File: config.mk
export PLATFORM = asap7
export DESIGN_NAME = sum_round_engine
export DESIGN_NICKNAME = d
export VERILOG_FILES = /design/src/rtl/sum_round_engine.sv
export SDC_FILE = /design/constraint.sdc
export NUM_CORES = 1
export LEC_CHECK = 0
export BUFFER_PORTS_ARGS = -buffer_cell BUFx2_ASAP7_75t_R
export CORE_ASPECT_RATIO = 0.5
export CORE_MARGIN = 0.5
export CORE_UTILIZATION = 55
export CORNER = BC
export DETAILED_ROUTE_END_ITERATION = 10
export PLACE_DENSITY = 0.75
export SYNTH_ARGS = -nofsm -noshare
export SYNTH_HDL_FRONTEND = slang
export SYNTH_SLANG_ARGS = --single-unit
File: constraint.sdc
# times in ps, capacitances in fF
create_clock -name clk -period 310 [get_ports clk]
set_clock_uncertainty 5 [all_clocks]
set_input_delay 0 -clock clk [delete_from_list [all_inputs] [get_ports clk]]
set_output_delay 0 -clock clk [all_outputs]
set_load 1 [all_outputs]
File: src/rtl/sum_round_engine.sv
// Sum-guessing round engine: LFSR-scrambled target, two edge-captured operands,
// single-cycle scoring with a limited number of tries per game.
module sum_round_engine #(
    parameter int unsigned W         = 4,
    parameter int unsigned MAX_TRIES = 3,
    parameter logic [7:0]  LFSR_SEED = 8'hA5
) (
    input  logic           clk,
    input  logic           rst,
    input  logic           ld1,
    input  logic           ld2,
    input  logic           new_game,
    input  logic [W-1:0]   data_in,
    output logic [W-1:0]   operand_a,
    output logic [W-1:0]   operand_b,
    output logic [W:0]     sum,
    output logic [W:0]     target,
    output logic [3:0]     tries_left,
    output logic           wait_a,
    output logic           wait_b,
    output logic           win_led,
    output logic           lose_led
);

    localparam int unsigned SW = W + 1;
    localparam int unsigned TW = 4;

    localparam logic [2:0] IDLE   = 3'd0;
    localparam logic [2:0] WAIT_A = 3'd1;
    localparam logic [2:0] WAIT_B = 3'd2;
    localparam logic [2:0] CHECK  = 3'd3;
    localparam logic [2:0] WIN    = 3'd4;
    localparam logic [2:0] LOSE   = 3'd5;

    logic [2:0]    state_q, state_d;
    logic [7:0]    lfsr_q, lfsr_d;
    logic          ld1_q, ld1_d;
    logic          ld2_q, ld2_d;
    logic [W-1:0]  operand_a_q, operand_a_d;
    logic [W-1:0]  operand_b_q, operand_b_d;
    logic [SW-1:0] sum_q, sum_d;
    logic [SW-1:0] target_q, target_d;
    logic [TW-1:0] tries_q, tries_d;
    logic          wait_a_q, wait_a_d;
    logic          wait_b_q, wait_b_d;
    logic          win_q, win_d;
    logic          lose_q, lose_d;

    logic          rise1_c;
    logic          rise2_c;
    logic [7:0]    lfsr_step_c;
    logic [SW-1:0] target_new_c;
    logic [SW-1:0] sum_new_c;

    // A held level yields a single event on its first cycle.
    assign rise1_c = ld1 & ~ld1_q;
    assign rise2_c = ld2 & ~ld2_q;

    assign lfsr_step_c  = {lfsr_q[6:0], lfsr_q[7] ^ lfsr_q[5] ^ lfsr_q[4] ^ lfsr_q[3]};
    assign target_new_c = SW'(lfsr_q[W-1:0]) + SW'(lfsr_q[2*W-1:W]);
    assign sum_new_c    = SW'(operand_a_q) + SW'(operand_b_q);

    // State and datapath registers.
    always_ff @(posedge clk) begin
        if (rst) begin
            state_q     <= IDLE;
            lfsr_q      <= LFSR_SEED;
            ld1_q       <= 1'b0;
            ld2_q       <= 1'b0;
            operand_a_q <= '0;
            operand_b_q <= '0;
            sum_q       <= '0;
            target_q    <= '0;
            tries_q     <= '0;
            wait_a_q    <= 1'b0;
            wait_b_q    <= 1'b0;
            win_q       <= 1'b0;
            lose_q      <= 1'b0;
        end else begin
            state_q     <= state_d;
            lfsr_q      <= lfsr_d;
            ld1_q       <= ld1_d;
            ld2_q       <= ld2_d;
            operand_a_q <= operand_a_d;
            operand_b_q <= operand_b_d;
            sum_q       <= sum_d;
            target_q    <= target_d;
            tries_q     <= tries_d;
            wait_a_q    <= wait_a_d;
            wait_b_q    <= wait_b_d;
            win_q       <= win_d;
            lose_q      <= lose_d;
        end
    end

    // Next-state logic; new_game overrides whatever the round is doing.
    always_comb begin
        state_d     = state_q;
        lfsr_d      = lfsr_q;
        ld1_d       = ld1;
        ld2_d       = ld2;
        operand_a_d = operand_a_q;
        operand_b_d = operand_b_q;
        sum_d       = sum_q;
        target_d    = target_q;
        tries_d     = tries_q;

        if (new_game) begin
            target_d    = target_new_c;
            lfsr_d      = lfsr_step_c;
            tries_d     = TW'(MAX_TRIES);
            operand_a_d = '0;
            operand_b_d = '0;
            sum_d       = '0;
            state_d     = WAIT_A;
        end else begin
            case (state_q)
                WAIT_A: begin
                    if (rise1_c) begin
                        operand_a_d = data_in;
                        state_d     = WAIT_B;
                    end
                end
                WAIT_B: begin
                    if (rise1_c) begin
                        operand_a_d = data_in;
                    end else if (rise2_c) begin
                        operand_b_d = data_in;
                        state_d     = CHECK;
                    end
                end
                CHECK: begin
                    sum_d = sum_new_c;
                    if (sum_new_c == target_q) begin
                        state_d = WIN;
                    end else begin
                        tries_d = tries_q - TW'(1);
                        state_d = (tries_q == TW'(1)) ? LOSE : WAIT_A;
                    end
                end
                WIN, LOSE, IDLE: state_d = state_q;
                default:         state_d = IDLE;
            endcase
        end

        wait_a_d = (state_d == WAIT_A);
        wait_b_d = (state_d == WAIT_B);
        win_d    = (state_d == WIN);
        lose_d   = (state_d == LOSE);
    end

    assign operand_a  = operand_a_q;
    assign operand_b  = operand_b_q;
    assign sum        = sum_q;
    assign target     = target_q;
    assign tries_left = tries_q;
    assign wait_a     = wait_a_q;
    assign wait_b     = wait_b_q;
    assign win_led    = win_q;
    assign lose_led   = lose_q;

endmodule

[Word-level counts from Yosys, hierarchy flattened]
Index checks and enable logic that the tools add are counted.
Word-level totals
  bits in registers: 39
  latch bits: 0
  memory bits (writable): 0
  memory bits (read-only): 0
  input port bits: 9
  output and inout bits: 26
  logic and storage cells: 57
  memories: 0
Operators by class
  add/subtract/negate cells: 3
  multipliers: 0
  divide/modulo/power cells: 0
  magnitude comparators: 0
  eq/ne operators: 12
  shifts and indexed selects: 0
  multiplexer cells: 10
  bitwise gates (word level): 9
  reductions and logical operators: 9
Operator list (number)
  $mux 3: 6
  $eq 3x3->1 const B: 4
  $pmux 3 s4: 1
  $add 4x4->5: 2
  $eq 3x2->1 const B: 3
  $eq 3x1->1 const B: 2
  $mux 2: 3
  $reduce_and 2->1: 3
  $eq 5x5->1: 1
  $eq 4x1->1 const B: 1
  $not 1->1: 4
  $reduce_or 2->1: 2
  $sub 4x1->4 const B: 1
  $logic_not 3->1: 1
  $reduce_and 3->1: 1
  $reduce_or 3->1: 1
  $xor 1x1->1: 3
  $and 1x1->1: 2
  $ne 2x2->1 const B: 1
  $reduce_bool 2->1: 1

[Longest topological paths before layout]
  depth in word-level cells: 7
  depth in mapped cells: 8
  mapped depth without buffers: 8

[Worst setup path before layout]
OpenSTA, ideal clock, no wires.
  path kind: register to register
  from: reg operand_b_q[0] (netlist: operand_b[0])
  to: reg tries_q[1] (netlist: tries_left[1])
  setup time: 15.4 ps
  data arrival time: 240.1 ps
  data required time: 289.6 ps
  setup slack: 49.5 ps
  stages on the path, launching flop included: 9
  buffers on the path: 0
  clock period less this slack: 260.5 ps
  cell sequence: DFFHQNx1 NOR2x1 FAx1 XNOR2x1 XNOR2x2 XNOR2x2 AND5x2 OR5x1 AND5x2
On the way
  word-level cells in the longest chain between the ends: 4
RTL lines
  from (decl): RTL line 40  | logic [W-1:0] operand_b_q, operand_b_d;
  from (signal assigned): RTL line 85  | operand_b_q <= operand_b_d;
  $add 4x4->5: RTL line 61  | assign sum_new_c = SW'(operand_a_q) + SW'(operand_b_q);
  $eq 5x5->1: RTL line 134  | if (sum_new_c == target_q) begin
  $ne 2x2->1 (no line)
  $reduce_and 2->1 (no line)
  to (signal assigned): RTL line 88  | tries_q <= tries_d;
  to (decl): RTL line 43  | logic [TW-1:0] tries_q, tries_d;
No other way between the ends.
A chain may end at the register's enable or synchronous reset.

[Worst setup path in the final report]
  from: reg operand_b_q[1] (netlist: operand_b[1])
  to: reg tries_q[1] (netlist: tries_left[1])
The elaborated chain is that of the path after synthesis.

==> results.md <==
Outcome:
- The flow ran to the end, and the final reports show no timing, DRC or antenna violations.

Logic synthesis:
- After Yosys synthesis, XOR and XNOR cells account for 10.5% of the synthesized area.
- After synthesis, the largest area contributor takes up approximately two fifths of total cell area.
- The cell accounting for the most synthesized area is DFFHQNx1_ASAP7_75t_R.
- The mean cell area of the mapped netlist is 0.130 µm².
- The most used flip-flop cell after synthesis is DFFHQNx1_ASAP7_75t_R.
- After synthesis, flip-flops and latches occupy 38.1% of the total area.
- Sorting the synthesized cells by area gives the leading types as DFFHQNx1_ASAP7_75t_R, OA211x2_ASAP7_75t_R, NAND2x1_ASAP7_75t_R, INVx1_ASAP7_75t_R, XNOR2x2_ASAP7_75t_R.
- The adder-cell share of the synthesized area is around 3.6%.
- When the netlist entered floorplanning its net count stood at around 240.
- The synthesized netlist devotes 15.9% of its cell area to compound gates.
- The flip-flop and latch count after synthesis is 39.
- For this run, the number of Yosys warnings is 1.
- Counting flops with an async set or reset pin after synthesis yields a share of 0%.
- The cell area that synthesis handed to floorplanning was a little under 30 µm².
- Synthesis produced a netlist whose cell count is around 230.
- Of the total synthesized cell area, the portion taken by AND, OR, NAND and NOR gates is 22.5%.
- The count of unique library cells instantiated by Yosys is 30.
- The largest family of logic cells by synthesized area is simple AND/OR/NAND/NOR gates.

Setup path:
- Setup slack on the worst reg-to-reg path comes out at between 30 and 40 ps.
- The signal arrival time at the worst endpoint is 296 ps.
- The startpoint kind of the worst setup timing path is a flip-flop.
- The critical path is of the reg -> reg type.
- The largest fanout on the critical path is 7.
- The kind of end point of the critical path is a flip-flop.
- STA puts the critical path data required time at about 340 ps.
- The startpoint of the worst register-to-register path is operand_b[1].
- The end of the worst register-to-register path is tries_left[1].
- The worst reg2reg path depth is 8.

Placement:
- The half-perimeter wire length after placement is approximately 370 µm.
- Routability-driven placement finished with a final weighted congestion of approximately 0.53.
- The number of I/O port buffers is 34.

Pwr:
- For this design the static power due to leakage is roughly 0.023 µW.
- The worst-case IR drop observed on VDD is 3.98 mV.
- The power per unit of standard cell area is 11500 nW/µm².

Clock network:
- The later-pin clock latency in the skew report is between 30 and 40 ps.
- The number of clock buffers inserted by TritonCTS is 5.
- The clock drives 39 sinks.
- The number of setup buffers added after CTS is 0.
- The number of buffers on the longest clock path is 2.
- The cell sitting at the root of the clock tree is a BUFx2_ASAP7_75t_R.
- The maximum level of the CTS H-tree is 2.
- Clock-pin slew was measured on the worst setup and hold paths at roughly 26 ps.
- TritonCTS built the clock tree.

Global route:
- The first global-routing pass estimated 869 µm of wire.
- The via count of the first global-routing pass is between 1500 and 2000.
- The global-route usage over all layers is between 9 and 10%.
- Global routing finished with a remaining overflow of 0.
- Entering global routing, the biggest net connects 30 pins.

Die:
- The total area inside the core boundary comes to between 50 and 60 µm².
- Once the floorplan was initialized, standard cells occupied between 50% and 60% of the core.
- The die covers 70.9 µm².
- In this run the horizontal extent of the chip is between 10 and 15 µm.
- Measured along the y axis, the die boundary spans just over 6 µm.
- The placement row count is 19.
- The boundary pin count is 35.

Timing:
- The number of failing hold endpoints at the final stage is 0.
- In the final timing run, aggregate negative setup slack is 0 ps.
- The clock period could shrink to roughly 270 ps.
- The worst-margin pin slew is about 100 ps.
- The highest attainable clock frequency is between 3000 and 4000 MHz.
- The post-route clock period utilization is about 87%.
- Setup repair after global routing left no endpoint under its margin.
- The total count of max-transition violations in the final report came to 0.
- Setup violations remaining at the end of the flow were counted as 0.
- The max-slew headroom at the worst pin is 69.2%.

Detailed routing:
- Before antenna repair, the detailed router went through 2 iterations.
- The post-detailed-route via-to-cell ratio is approximately 6.3.
- The total wire length after detailed routing is slightly above 500 µm.
- The total vias in the final route is between 2000 and 2500.
- Once detail routing completed, the nets flagged for antenna violations numbered 0.
- The final routed DRC violation total is 0.
- The DRC violation total after the first TritonRoute iteration is 34.
- The detailed-route wire length per cell is around 1.6 µm.

Final layout:
- The post-route netlist has around 45% of its cells at a drive strength greater than 1.
- Leaving out fill and tap cells, the most frequent cells in the layout are BUFx2_ASAP7_75t_R, INVx1_ASAP7_75t_R, DFFHQNx1_ASAP7_75t_R.
- The net count of the finished layout is approximately 300.
- The library cell used most frequently in the layout, excluding fill and tap cells, is BUFx2_ASAP7_75t_R.
- Measured on the finished design, the core utilization comes to between 60% and 70%.
- The number of diodes added for antenna fixing is 0.
- The layout-stage area growth over the synthesis result is 17.9%.

Run:
- Across the run, the number of max-cap violations was 0.

Hold path:
- The number of stages on the worst hold path is 5.
- The worst hold path terminates at ld2_q.
- The worst hold path begins at ld2.
- The tightest min-delay check is of the in -> reg type.
==> kinds of logic (layout without fill, tap and decap cells) <==
| group | count (synthesis) | after routing |
|---|---|---|
| AND/OR/NAND/NOR | 70 | 70 |
| AO/OA/AOI/OAI | 43 | 43 |
| buffers and inverters | 52 | 112 |
| XOR/XNOR | 19 | 19 |
| adder cells (fa/ha/maj) | 6 | 6 |
| flip-flops | 39 | 39 |
==> stage by stage <==
step / setup WS [ps] / power (µW) / std cells / cell area, µm² / hold slack, ps
finish: 39.7 / 404 / 327 / 35.2 / 3.20
detailed placement: 38.6 / 301 / 292 / 32.5 / 6.90
CTS: 41.2 / 406 / 327 / 35.2 / 2.70
floorplan: 49.5 / 288 / 229 / 29.8 / -9.19
global route: 33.7 / 416 / 327 / 35.2 / 1.28
global placement: 41.9 / 300 / 292 / 32.5 / 6.53
==> metal layers <==
metal	GRT usage (%)	wire, µm	vias to the layer above
M2	22.3	221	1083
M1	-	-	848
M6	0	0	0
M4	3.51	40	27
M7	0	0	-
M5	2.89	14	0
M3	19.2	238	99
==> Yosys cell counts, types with 4 or more instances <==
library cell and instances:
OR4x1_ASAP7_75t_R 4, AND4x1_ASAP7_75t_R 4, OR3x1_ASAP7_75t_R 6, INVx1_ASAP7_75t_R 42, XNOR2x2_ASAP7_75t_R 11, BUFx2_ASAP7_75t_R 5
FAx1_ASAP7_75t_R 4, DFFHQNx1_ASAP7_75t_R 39, OA211x2_ASAP7_75t_R 21, AND3x1_ASAP7_75t_R 8, AND2x2_ASAP7_75t_R 15, NAND2x1_ASAP7_75t_R 23
AO21x1_ASAP7_75t_R 14, XNOR2x1_ASAP7_75t_R 5
==> sequential cells by signal, summed over array words and instances (netlist names), 3 cells and up <==
| name | flops |
|---|---|
| lfsr_q | 8 |
| target | 5 |
| state_q | 3 |
| operand_b | 4 |
| operand_a | 4 |
| tries_left | 4 |
| sum | 5 |
==> worst max-delay path: stages, from the launching register on <==
cell,delay [ps]
DFFHQNx1_ASAP7_75t_R,49
INVx1_ASAP7_75t_R,17
FAx1_ASAP7_75t_R,33
XNOR2x1_ASAP7_75t_R,21
XNOR2x2_ASAP7_75t_R,32
XNOR2x2_ASAP7_75t_R,23
AND5x2_ASAP7_75t_R,33
OR5x1_ASAP7_75t_R,22
AND5x2_ASAP7_75t_R,26
==> what timing repair did <==
action,4_1_cts,5_1_grt
gates resized for setup,0,0
hold buffers,27,0
endpoints found under the hold margin,12,0
setup endpoints to repair,0,0
==> layout make-up <==
cell class | instances | area, µm²
inverters | 43 | 1.90
fillers | 287 | 18.0
repair buffers | 61 | 4.45
clock buffers | 8 | 0.671
multi-input cells | 138 | 15.7
flip-flops and latches | 39 | 11.4
well taps | 38 | 1.11
==> report_power, final <==
part,total (µW),switching (µW),leakage (µW),internal [µW]
sequential,209,9.44,0.00623,199
clock,104,62.4,0.000435,41.3
combinational,91.9,42.1,0.0164,49.7
==> how the worst max path moves through the flow <==
stage	from	to	slack (ps)	depth (start not counted)
floorplan	operand_b[0]	tries_left[1]	49	8
global placement	operand_b[0]	tries_left[1]	42	8
detailed placement	operand_b[0]	tries_left[1]	39	8
CTS	operand_b[1]	tries_left[1]	41	8
global route	operand_b[1]	tries_left[1]	34	8
finish	operand_b[1]	tries_left[1]	40	8
Note: power is estimated with default switching activity, not from simulation.
